==> config.mk <==
export PLATFORM = asap7
export DESIGN_NAME = reg_write_ctrl
export DESIGN_NICKNAME = d
export VERILOG_FILES = /design/src/rtl/reg_write_ctrl.sv
export SDC_FILE = /design/constraint.sdc
export NUM_CORES = 1
export LEC_CHECK = 0
export ABC_AREA = 0
export BUFFER_PORTS_ARGS = -buffer_cell BUFx3_ASAP7_75t_R
export CAP_MARGIN = 30
export CORE_MARGIN = 1
export CORE_UTILIZATION = 52
export CORNER = BC
export DETAILED_ROUTE_END_ITERATION = 7
export GPL_TIMING_DRIVEN = 0
export PLACE_DENSITY = 0.77
export SYNTH_ARGS = -nofsm -noshare
export SYNTH_HDL_FRONTEND = slang
export SYNTH_SLANG_ARGS = --single-unit
==> constraint.sdc <==
# times in ps, capacitances in fF
create_clock -name clk -period 180 [get_ports clk]
set_clock_uncertainty 15 [all_clocks]
set_input_delay 36 -clock clk [delete_from_list [all_inputs] [get_ports clk]]
set_output_delay 36 -clock clk [all_outputs]
set_load 2 [all_outputs]
==> src/rtl/reg_write_ctrl.sv <==
// Write-side front end for the register bank: synchronises and debounces the write
// button and issues one RegWrite pulse per press. Optional macro FILL_PATTERN_EN adds a power-up fill (reg i <= i).
module reg_write_ctrl #(
  parameter int BIT_ADDR   = 3,
  parameter int BIT_DATO   = 4,
  parameter int DEB_CYCLES = 50000
) (
  input  logic                clk,
  input  logic                rst,
  input  logic [BIT_ADDR-1:0] sw_addr,
  input  logic [BIT_DATO-1:0] sw_dat,
  input  logic                btn_wr,
  output logic [BIT_ADDR-1:0] addrW,
  output logic [BIT_DATO-1:0] datW,
  output logic                RegWrite,
  output logic                busy,
  output logic [7:0]          wr_count
);

  localparam int CW = $clog2(DEB_CYCLES);
  localparam logic [CW-1:0] DEB_MAX = CW'(DEB_CYCLES - 1);

  typedef enum logic [1:0] {
    IDLE,
    WRITE,
    WAIT_REL
`ifdef FILL_PATTERN_EN
    , FILL
`endif
  } state_t;

  state_t r_state, w_state_nx;

  logic                r_btn_s1, r_btn_s2;
  logic [BIT_ADDR-1:0] r_addr_s1, r_addr_s2;
  logic [BIT_DATO-1:0] r_dat_s1, r_dat_s2;
  logic [CW-1:0]       r_deb_cnt;
  logic                r_btn_db, r_btn_db_d;
  logic [BIT_ADDR-1:0] r_addrW;
  logic [BIT_DATO-1:0] r_datW;
  logic [7:0]          r_wr_count;
  logic                w_rise, w_latch;

  always_ff @(posedge clk or negedge rst) begin
    if (!rst) begin
      r_btn_s1  <= 1'b0;
      r_btn_s2  <= 1'b0;
      r_addr_s1 <= '0;
      r_addr_s2 <= '0;
      r_dat_s1  <= '0;
      r_dat_s2  <= '0;
    end else begin
      r_btn_s1  <= btn_wr;
      r_btn_s2  <= r_btn_s1;
      r_addr_s1 <= sw_addr;
      r_addr_s2 <= r_addr_s1;
      r_dat_s1  <= sw_dat;
      r_dat_s2  <= r_dat_s1;
    end
  end

  // Debounced level resets to "pressed" so a button held through reset never writes.
  always_ff @(posedge clk or negedge rst) begin
    if (!rst) begin
      r_deb_cnt  <= '0;
      r_btn_db   <= 1'b1;
      r_btn_db_d <= 1'b1;
    end else begin
      r_btn_db_d <= r_btn_db;
      if (r_btn_s2 == r_btn_db) begin
        r_deb_cnt <= '0;
      end else if (r_deb_cnt == DEB_MAX) begin
        r_btn_db  <= ~r_btn_db;
        r_deb_cnt <= '0;
      end else begin
        r_deb_cnt <= r_deb_cnt + 1'b1;
      end
    end
  end

  assign w_rise = r_btn_db & ~r_btn_db_d;

`ifdef FILL_PATTERN_EN
  logic                r_fill_act;
  logic [BIT_ADDR-1:0] r_fill_idx;

  // Fill writes begin on the first edge after reset release; r_fill_act gates them.
  always_ff @(posedge clk or negedge rst) begin
    if (!rst) begin
      r_fill_act <= 1'b0;
      r_fill_idx <= '0;
    end else begin
      r_fill_act <= 1'b1;
      if (r_state == FILL && r_fill_act)
        r_fill_idx <= r_fill_idx + 1'b1;
    end
  end
`endif

  always_ff @(posedge clk or negedge rst) begin
    if (!rst) begin
`ifdef FILL_PATTERN_EN
      r_state <= FILL;
`else
      r_state <= IDLE;
`endif
    end else begin
      r_state <= w_state_nx;
    end
  end

  always_comb begin
    w_state_nx = r_state;
    w_latch    = 1'b0;
    case (r_state)
      IDLE: begin
        if (w_rise) begin
          w_latch    = 1'b1;
          w_state_nx = WRITE;
        end
      end
      WRITE:    w_state_nx = WAIT_REL;
      WAIT_REL: if (!r_btn_db) w_state_nx = IDLE;
`ifdef FILL_PATTERN_EN
      FILL:     if (r_fill_act && r_fill_idx == '1) w_state_nx = IDLE;
`endif
      default:  w_state_nx = IDLE;
    endcase
  end

  always_ff @(posedge clk or negedge rst) begin
    if (!rst) begin
      r_addrW    <= '0;
      r_datW     <= '0;
      r_wr_count <= '0;
    end else begin
      if (w_latch) begin
        r_addrW <= r_addr_s2;
        r_datW  <= r_dat_s2;
      end
      if (r_state == WRITE)
        r_wr_count <= r_wr_count + 8'd1;
    end
  end

  // Strobe is decoded from state so reset drops it without waiting for a clock.
  always_comb begin
    addrW    = r_addrW;
    datW     = r_datW;
    RegWrite = (r_state == WRITE);
    busy     = (r_state != IDLE);
`ifdef FILL_PATTERN_EN
    if (r_state == FILL) begin
      addrW    = r_fill_idx;
      datW     = BIT_DATO'(r_fill_idx);
      RegWrite = r_fill_act;
      busy     = r_fill_act;
    end
`endif
  end

  assign wr_count = r_wr_count;

endmodule

**Word-level counts from Yosys, hierarchy flattened**

Cells that the tools add are included.

- Output and inout port bits: 17
- Bits of input ports: 10
- Register bits after elaboration: 51

- Eq/ne operators: 6
- Bitwise logic cells: 4
- Add/sub/neg operators: 2
- Reduce and logical (&&, ||, !) cells: 4
- Muxes and demuxes: 7

Operator list:

| operator | number |
|---|---|
| 2-to-1 mux 16 bit | 2 |
| adder 16 x 1 -> 16 bit, second input constant | 1 |
| equality test 16 bit, second input constant | 1 |
| adder 8 x 1 -> 8 bit, second input constant | 1 |
| one-hot mux 2 bit (3 select lines) | 1 |
| 2-to-1 mux 2 bit | 2 |
| != test 2 bit, second input constant | 2 |
| AND reduction 2 bit | 2 |
| NOT 1 bit | 3 |
| equality test 2 x 1 -> 1 bit, second input constant | 1 |
| equality test 2 bit, second input constant | 1 |
| logical NOT 2 bit | 1 |
| 2-to-1 mux 1 bit | 2 |
| nonzero test 2 bit | 1 |
| bitwise AND 1 bit | 1 |
| equality test 1 bit | 1 |

**Longest topological paths before layout**

Gate-level depths: netlist (run 1).

- Word-level depth: 4
- Depth in mapped cells: 6
- Mapped depth without buffers: 4

**Least setup slack after synthesis (run 1)**

Ideal clock, no wire load.

- Path type: reg-to-reg
- From: reg r_deb_cnt[0]
- To: reg r_deb_cnt[14]
- Library setup time: 5.9 ps
- Arrival: 184.4 ps
- Clock period less this slack: 205.3 ps
- Cell stages (with the launch flop): 5
- Buffers on the path: 0
- Slack: -25.3 ps
- Cells stage by stage: DFFASRHQNx1 -> OR4x2 -> OR5x1 -> OA31x2 -> OA211x2

- Longest elaborated chain between the ends: 3

RTL lines:

| element | line | source |
|---|---|---|
| start: declaration | 37 | `logic [CW-1:0] r_deb_cnt;` |
| start signal: assignment | 76 | `r_deb_cnt <= r_deb_cnt + 1'b1;` |
| adder 16 x 1 -> 16 bit / equality test 16 bit (equally long branches) | 76, 72 |  |
| 2-to-1 mux 16 bit (*) | 72 | `end else if (r_deb_cnt == DEB_MAX) begin` |
| 2-to-1 mux 16 bit (*) | 70 | `if (r_btn_s2 == r_btn_db) begin` |

Mark *: on every way between the ends. The rest lies on a longest branch, timed or not.
A chain may end at the register's enable or synchronous reset.

**Worst setup path in the final report (run 1)**

- From: reg r_deb_cnt[0]
- To: reg r_btn_db

- Longest elaborated chain between the ends: 2

RTL lines:

| element | line | source |
|---|---|---|
| equality test 16 bit | 72 |  |
| AND reduction 2 bit (no line) | -- |  |
| end signal: assignment | 73 | `r_btn_db <= ~r_btn_db;` |
| end: declaration | 38 | `logic r_btn_db, r_btn_db_d;` |

Every way passes these cells.

==> flow_summary.ini, run 1 <==
[clock_tree]
clockBufferDepth = 2
insertion_delay_ps = 42
cts-buffers-inserted = 5
cts_tree = built
clock_sinks = 51
cts.clk_slew.worst_paths_ps = 32
htree_levels = 2
clockRootBuffer = BUFx2

[setup_path]
crit_path_max_fanout = 5
arrival_ps = 218
worst_path_largest_cell_delay_ps = 56
path_class = reg -> reg
cp-start-kind = flip-flop
worstPathCellList = OR4x2 -> OR5x1 -> BUFx3 -> NOR3x1 -> OA21x2
crit_slowest_cell = DFFASRHQNx1
r2r_slack_ps = -25
cp.required_ps = 194
cp-end-kind = flip-flop

[floorplan]
core-area_um2 = 57.6
num_rows = 28
start_util_pct = 53.1
die_area_um2 = 93.5
die_h_um = 9.67
die_x_um = 9.67
io_pins = 27

[synthesis]
avgSynthCellArea_um2 = 0.172
synth_cell_types = 23
yosysSeqAreaShare_pct = 63.2
synth_comb_area_leader = simple AND/OR/NAND/NOR gates
synth_xor_area_share_pct = 5.24
synth-adder-area-share_pct = 0
synth_compound_area_share_pct = 7.20
syn_area_um2 = 30.6
yosysWarnings = 1
synth-seq-cells = 51
synthTopCellsByArea = DFFASRHQNx1 (63%), INVx1 (4.9%), NAND2x1 (4.6%), XNOR2x2 (4.2%), AND3x1 (3.4%)
synthSimpleGateAreaFrac_pct = 18.4
synthCells = 178
yosysTopAreaCell = DFFASRHQNx1
synth_top_area_share_pct = 63.2

[final_layout]
final_cell_mix = DFFASRHQNx1 (51), TIEHIx1 (51), BUFx3 (48), INVx1 (34), BUFx2 (31)
layout.nets = 318
antenna_cells = 0
nFillCells = 283
areaGrowthSynthToFinish_pct = 34.7
layout-drive-gt1-share_pct = 38.0
final_cells = 364

[grt]
grt_max_degree = 52
grt_use_m3_pct = 15.0
gr-total-overflow = 0
grt_use_total_pct = 7.25
grt_pass1_wl_um = 829
use_m4_pct = 2.68
use_m2_pct = 15.1
top_usage_layer = M2
grt_pass1_vias = 1945

[sta]
setup_viol = 18
slew_violations = 0
holdWs_ps = -7.24
hold_viol = 5
rsz0062_at_grt = yes
tightest_slew_ps = 139
finalCritPeriodShare_pct = 114
period_minus_slack_ps = 205
fmax_mhz = 4880
setup_ws_ps = -24.9
relSlewSlack_pct = 56.7

[route]
drt-total-wl_um = 504
ant_nets = 0
remaining_drc_errors = 0
vias_per_cell = 5.59
via_count = 2033
wire_per_inst_um = 1.38
firstDrtPassIters = 2
drt_iter0_markers = 62

[worst_hold_path]
hold_class = in -> async

[job]
max_cap_violations = 0

[placed_design]
dp_slack_ps = -32.9
port_buffers = 26
place_inst = 310
hpwl_um = 326
place_congestion = 0.536

[power_and_ir_drop]
total_power_mw = 0.512
p_per_area_nw_per_um2 = 12400
peakVddDrop_mv = 4.06
power_leakage_nw = 20.6

[outcome]
violations = hold timing, setup timing
outcome = finished with violations
[worst max-delay path: cells and delay by family, from the launching register on]
kind / cells / cell delay (ps)
and+or+nand+nor: 3 / 85
DFF: 1 / 56
buffers and inverters: 1 / 18
AOI/OAI and AO/OA: 1 / 17
[path summary, 6_finish.rpt]
kind / start / to / cells past startpoint
worst min register to register: r_dat_s1[1] / r_dat_s2[1] / 1
worst min-delay path: rst / addrW[2] / 2
worst max register to register: r_deb_cnt[0] / r_btn_db / 5
max in group asynchronous: rst / r_btn_db_d / 2
min in group clk: sw_addr[1] / r_addr_s1[1] / 4
worst max-delay path: r_deb_cnt[0] / r_btn_db / 5
[flip-flops by register name, indices dropped and copies added, names as in the netlist, 2 cells and up]
signal / count
r_dat_s2: 4
r_addr_s1: 3
r_dat_s1: 4
r_state: 2
wr_count: 8
addrW: 3
r_addr_s2: 3
r_deb_cnt: 16
datW: 4
[synth_stat cells]
library cell	count
AND2x2	5
AND3x1	12
AND4x1	1
AOI21x1	1
BUFx2	3
BUFx3	1
DFFASRHQNx1	51
INVx1	34
NAND2x1	16
NOR3x1	1
OA211x2	2
OA21x2	8
OA31x2	1
OAI21x1	7
OR2x2	2
OR3x1	6
OR3x4	1
OR4x1	8
OR4x2	2
OR5x1	5
TIEHIx1	1
XNOR2x2	8
XOR2x2	2
[metal layers]
layer	wire, um	vias to the layer above
M1	-	781
M2	163	1111
M3	276	115
M4	46	26
M5	17	0
M6	0	0
M7	0	-
[repair_timing]
action | 4_1_cts | 5_1_grt
setup endpoints to repair | 25 | 29
endpoints found under the hold margin | 57 | 0
hold buffers | 25 | 0
pin swaps | 4 | 12
resized for setup | 2 | 6
setup buffers | 16 | 7
[logic make-up after synthesis]
group | Yosys count
compound gates | 19
xor+xnor | 10
simple gates | 59
buf+inv | 38
other cells | 1
flops | 51
[stage by stage]
stage | area (um2) | util (%) | TNS [ps] | hold WS, ps
floorplan | 32.8 | - | -127 | -4.79
global placement | 36.7 | 63.7 | -242 | 16.0
detailed placement | 36.7 | 63.7 | -279 | 16.1
CTS | 40.4 | 70.3 | -226 | 4.42
global route | 41.2 | 71.6 | -329 | 3.24
finish | 41.2 | 71.6 | -264 | -7.24
[power breakdown]
| group | switching [mW] | leakage, nW | internal, mW | total, mW |
|---|---|---|---|---|
| sequential | 0.00511 | 5.40 | 0.274 | 0.279 |
| combinational | 0.0301 | 14.9 | 0.0260 | 0.0561 |
| clock | 0.132 | 0.332 | 0.0453 | 0.177 |
[area by class of cell]
type	count	area (um2)	share of cell area (%)
flip-flops and latches	51	19.3	46.9
multi-input cells	88	9.45	22.9
repair buffers	74	6.23	15.1
tie cells	51	2.23	5.42
well taps	56	1.63	3.96
inverters	34	1.49	3.61
clock buffers	5	0.365	0.885
plain buffers	3	0.306	0.743
clock inverters	2	0.160	0.389
Note: power is estimated with default switching activity, not from simulation.
==> inputs of run 2 (changes only) <==
--- a/config.mk
+++ b/config.mk
@@ -9,11 +9,10 @@
 export BUFFER_PORTS_ARGS = -buffer_cell BUFx3_ASAP7_75t_R
 export CAP_MARGIN = 30
 export CORE_MARGIN = 1
-export CORE_UTILIZATION = 52
+export CORE_UTILIZATION = 40
 export CORNER = BC
 export DETAILED_ROUTE_END_ITERATION = 7
 export GPL_TIMING_DRIVEN = 0
-export PLACE_DENSITY = 0.77
 export SYNTH_ARGS = -nofsm -noshare
 export SYNTH_HDL_FRONTEND = slang
 export SYNTH_SLANG_ARGS = --single-unit
==> run 2 against run 1 <==
The run still ends with hold timing, setup timing unresolved; final cell count is 3.0% higher; register-to-register slack better by 3 ps; die area is 23% higher; final area is 1.6% higher; sequential share of layout area is 0.74 points lower; utilization is 16 points lower; clock-buffer cell count stayed put; largest power group unchanged.
==> flow_summary.ini, run 2 (synthesis gave the netlist of run 1 again) <==
[route]
wl_m4_um = 38
remaining_drc_errors = 0
drt-total-wl_um = 478
firstDrtPassIters = 2
ant_nets = 0
drt_iter0_markers = 49
wire_per_inst_um = 1.27
routed-wl-m3_um = 247
vias_per_cell = 5.29
wl_m2_um = 174
via_count = 1985

[final_layout]
areaGrowthSynthToFinish_pct = 36.8
layout.nets = 320
final_cell_mix = DFFASRHQNx1 (51), TIEHIx1 (51), BUFx3 (49), INVx1 (34), BUFx2 (31)
antenna_cells = 0
largest_register_ffs = 16
regArea_um2 = 19.3
layout-drive-gt1-share_pct = 38.3
multi_input_area_um2 = 9.52
nFillCells = 413
regMostFlops = r_deb_cnt

[setup_path]
cp-end-kind = flip-flop
worst_path_largest_cell_delay_ps = 53
crit_slowest_cell = DFFASRHQNx1
timing.rr.end = r_deb_cnt[15]
crit_path_start = r_deb_cnt[1]
cp.required_ps = 194
reg2reg_depth = 5
r2r_slack_ps = -22
arrival_ps = 216
worstPathCellList = OR5x1 -> BUFx6f -> OR4x2 -> OAI21x1 -> AND3x1
path_class = reg -> reg
cp-start-kind = flip-flop
setup.worst_path.end = r_deb_cnt[15]
crit_path_max_fanout = 6
worstReg2RegStart = r_deb_cnt[1]

[power_and_ir_drop]
power_leakage_nw = 21.4
total_power_mw = 0.535
peakVddDrop_mv = 3.88
p_per_area_nw_per_um2 = 12800

[outcome]
outcome = finished with violations
violations = hold timing, setup timing

[sta]
fmax_mhz = 4950
relSlewSlack_pct = 62.8
finalCritPeriodShare_pct = 112
slew_violations = 0
setup_viol = 17
hold_viol = 1
period_minus_slack_ps = 202
holdWs_ps = -0.161
tightest_slew_ps = 119
setup_ws_ps = -22.1
rsz0062_at_grt = yes

[placed_design]
dp_slack_ps = -32.0
hpwl_um = 308
place_congestion = 0.490
port_buffers = 26

[clock_tree]
clockBufferDepth = 2
cts_tree = built
insertion_delay_ps = 43
clockRootBuffer = BUFx2
clock_sinks = 51
cts-buffers-inserted = 5
cts.clk_slew.worst_paths_ps = 36
htree_levels = 2

[floorplan]
die_h_um = 10.7
start_util_pct = 40.7
die_x_um = 10.7
num_rows = 32
core-area_um2 = 75.1
io_pins = 27
die_area_um2 = 115

[worst_hold_path]
hold_class = in -> async

[grt]
gr-total-overflow = 0
grt_pass1_wl_um = 788
grt_pass1_vias = 1793
grt_max_degree = 52
grt_use_total_pct = 5.37

[job]
max_cap_violations = 0
## run 2: per-layer routing
metal  global-route usage, %  share of wire (%)  vias up
M7                         0                  0        -
M4                      1.90                7.9       17
M6                         0                  0        0
M3                      10.7                 52       78
M2                      11.9                 36     1104
M5                      1.98                3.6        0
M1                         -                  -      786
## run 2: worst min-delay path by stage
stage | startpoint | end | depth (start not counted)
final | rst | wr_count[5] | 2
after global routing | rst | wr_count[5] | 2
after CTS | rst | wr_count[5] | 2
after detailed placement | r_dat_s1[3] | r_dat_s2[3] | 1
after global placement | r_addr_s1[1] | r_addr_s2[1] | 1
after floorplan | rst | r_btn_db | 0
## run 2: layout make-up
type | count | area share (%)
buffer | 3 | 0.871
clock buffer | 5 | 0.871
clock inverter | 3 | 0.662
inverter | 34 | 3.55
multi-input combinational | 88 | 22.8
sequential | 51 | 46.2
tap | 64 | 4.46
tie | 51 | 5.33
timing repair buffer | 76 | 15.3
## run 2: metrics by stage
step	instance area, um2	util [%]	std cells	hold WS (ps)	TNS [ps]
after floorplan	32.8	-	228	-4.79	-127
after global placement	36.9	49.1	318	16.0	-266
after detailed placement	36.9	49.1	318	16.1	-260
after CTS	40.9	54.5	366	1.14	-282
after global routing	41.8	55.7	375	1.25	-314
final	41.8	55.7	375	-0.161	-221
## run 2: what timing repair did
| action | CTS | global route |
|---|---|---|
| pin swaps | 8 | 6 |
| hold endpoints to repair | 57 | 0 |
| gates resized for setup | 4 | 6 |
| setup buffers | 16 | 9 |
| setup endpoints to repair | 25 | 29 |
| hold buffers | 25 | 0 |
| gates cloned | 0 | 0 |
## run 2: power by group
part | total [mW] | leakage, nW | internal (mW) | switching [mW]
Sequential | 0.279 | 5.40 | 0.274 | 0.00461
Clock | 0.199 | 0.429 | 0.0516 | 0.147
Combinational | 0.0574 | 15.6 | 0.0270 | 0.0304
Total | 0.535 | 21.4 | 0.352 | 0.182
## run 2: critical path: cells and delay by family (launching register included)
kind / cells / cell delay [ps]
DFF: 1 / 53
AOI/OAI and AO/OA: 1 / 11
buffers and inverters: 1 / 16
and+or+nand+nor: 3 / 91
==> inputs of run 3 (changes only) <==
--- a/config.mk
+++ b/config.mk
@@ -6,12 +6,12 @@
 export NUM_CORES = 1
 export LEC_CHECK = 0
 export ABC_AREA = 0
-export BUFFER_PORTS_ARGS = -buffer_cell BUFx3_ASAP7_75t_R
 export CAP_MARGIN = 30
 export CORE_MARGIN = 1
 export CORE_UTILIZATION = 40
 export CORNER = BC
 export DETAILED_ROUTE_END_ITERATION = 7
+export DONT_BUFFER_PORTS = 1
 export GPL_TIMING_DRIVEN = 0
 export SYNTH_ARGS = -nofsm -noshare
 export SYNTH_HDL_FRONTEND = slang
==> run 3 against run 2 <==
The run ends with setup timing unresolved; via count down 4.8%; clock power down 9.5%; global-route usage down 0.066 points; combinational power down 11%; sequential share of layout area up 2.8 points; largest power group unchanged.
==> flow_summary.ini, run 3 (synthesis gave the netlist of run 1 again) <==
[final_layout]
regMostFlops = r_deb_cnt
layout.nets = 294
final_cell_mix = DFFASRHQNx1 (51), TIEHIx1 (51), BUFx2 (40), INVx1 (34)
fin_util_pct = 52.6
largest_register_ffs = 16
fin_area_um2 = 39.5
antenna_cells = 0
layout-drive-gt1-share_pct = 32.7
areaGrowthSynthToFinish_pct = 29.1

[floorplan]
core-area_um2 = 75.1
start_util_pct = 40.7
die_x_um = 10.7
die_area_um2 = 115
io_pins = 27
die_h_um = 10.7
num_rows = 32

[placed_design]
placed_area_um2 = 34.6
place_congestion = 0.499
hpwl_um = 297
port_buffers = 0

[grt]
grt_max_degree = 52
grt_pass1_wl_um = 777
grt_pass1_vias = 1762
grt_use_total_pct = 5.31
gr-total-overflow = 0

[sta]
period_minus_slack_ps = 198
finalCritPeriodShare_pct = 110
slew_violations = 0
rsz0062_at_grt = yes
setup_tns_ps = -139
relSlewSlack_pct = 44.2
hold_viol = 0
fmax_mhz = 5060
setup_ws_ps = -17.8
tightest_slew_ps = 179
setup_viol = 14

[setup_path]
path_class = reg -> reg
cp-start-kind = flip-flop
reg2reg_depth = 4
arrival_ps = 222
cp-end-kind = flip-flop
cp.required_ps = 204
crit_path_max_fanout = 5

[route]
wire_per_inst_um = 1.32
remaining_drc_errors = 0
wl_m2_um = 179
drt-total-wl_um = 458
drt_iter0_markers = 51
vias_per_cell = 5.43
routed-wl-m3_um = 231
via_count = 1889
firstDrtPassIters = 2
wl_m4_um = 33
ant_nets = 0

[worst_hold_path]
hold_class = in -> async

[power_and_ir_drop]
p_per_area_nw_per_um2 = 12900
power_leakage_nw = 18.3
peakVddDrop_mv = 4.15

[clock_tree]
insertion_delay_ps = 42
cts.clk_slew.worst_paths_ps = 34
clockBufferDepth = 2
cts-buffers-inserted = 5
clock_sinks = 51
clockRootBuffer = BUFx2
cts_tree = built
htree_levels = 2

[outcome]
outcome = finished with violations
violations = setup timing

[job]
max_cap_violations = 0
==> run 3: area by class of cell <==
class	count	area [um2]
plain buffers	3	0.233
clock buffers	5	0.365
clock inverters	2	0.160
fillers	396	35.6
inverters	34	1.49
multi-input cells	88	9.74
flip-flops and latches	51	19.3
well taps	64	1.87
tie cells	51	2.23
repair buffers	50	4.07
==> run 3: worst paths after layout <==
check / start / end / slack, ps
max: r_deb_cnt[2] / r_deb_cnt[14] / -18
min: rst / wr_count[5] / 0.5
max reg2reg: r_deb_cnt[2] / r_deb_cnt[14] / -18
min reg2reg: r_dat_s1[0] / r_dat_s2[0] / 14
max in group asynchronous: rst / r_btn_db / 71
min in group clk: btn_wr / r_btn_s1 / 10
==> run 3: timing repair <==
action / CTS / global route
pin swaps: 8 / 6
resized for setup: 4 / 2
endpoints found under the setup margin: 23 / 16
hold buffers: 33 / 0
setup buffers: 15 / 2
hold endpoints to repair: 59 / 0
==> run 3: power breakdown <==
group          switching, mW  total (mW)  internal (mW)
clock                  0.134       0.180         0.0453
combinational         0.0295      0.0513         0.0217
sequential           0.00432       0.278          0.274
total                  0.168       0.509          0.341
==> run 3: critical path, cell delays in order, from the launching register on <==
cell	delay, ps
DFFASRHQNx1	52
OR4x2	33
OR5x1	39
OA31x2	26
OA211x2	29
==> run 3: per-layer routing <==
metal	GRT usage [%]	up-vias	part of all wire, %
M7	0	-	0
M1	-	733	-
M3	10.9	80	50
M6	0	0	0
M2	11.9	1058	39
M5	1.45	0	3.1
M4	1.72	18	7.2
==> run 3: stage by stage <==
step	hold slack, ps	worst slack (ps)	power [mW]	std cells
after CTS	8.98	-19.9	0.514	346
after floorplan	-4.79	-21.8	0.308	228
after global routing	7.66	-21.6	0.529	348
final	0.537	-17.8	0.509	348
after global placement	5.05	-33.1	0.309	292
after detailed placement	5.18	-33.4	0.309	292
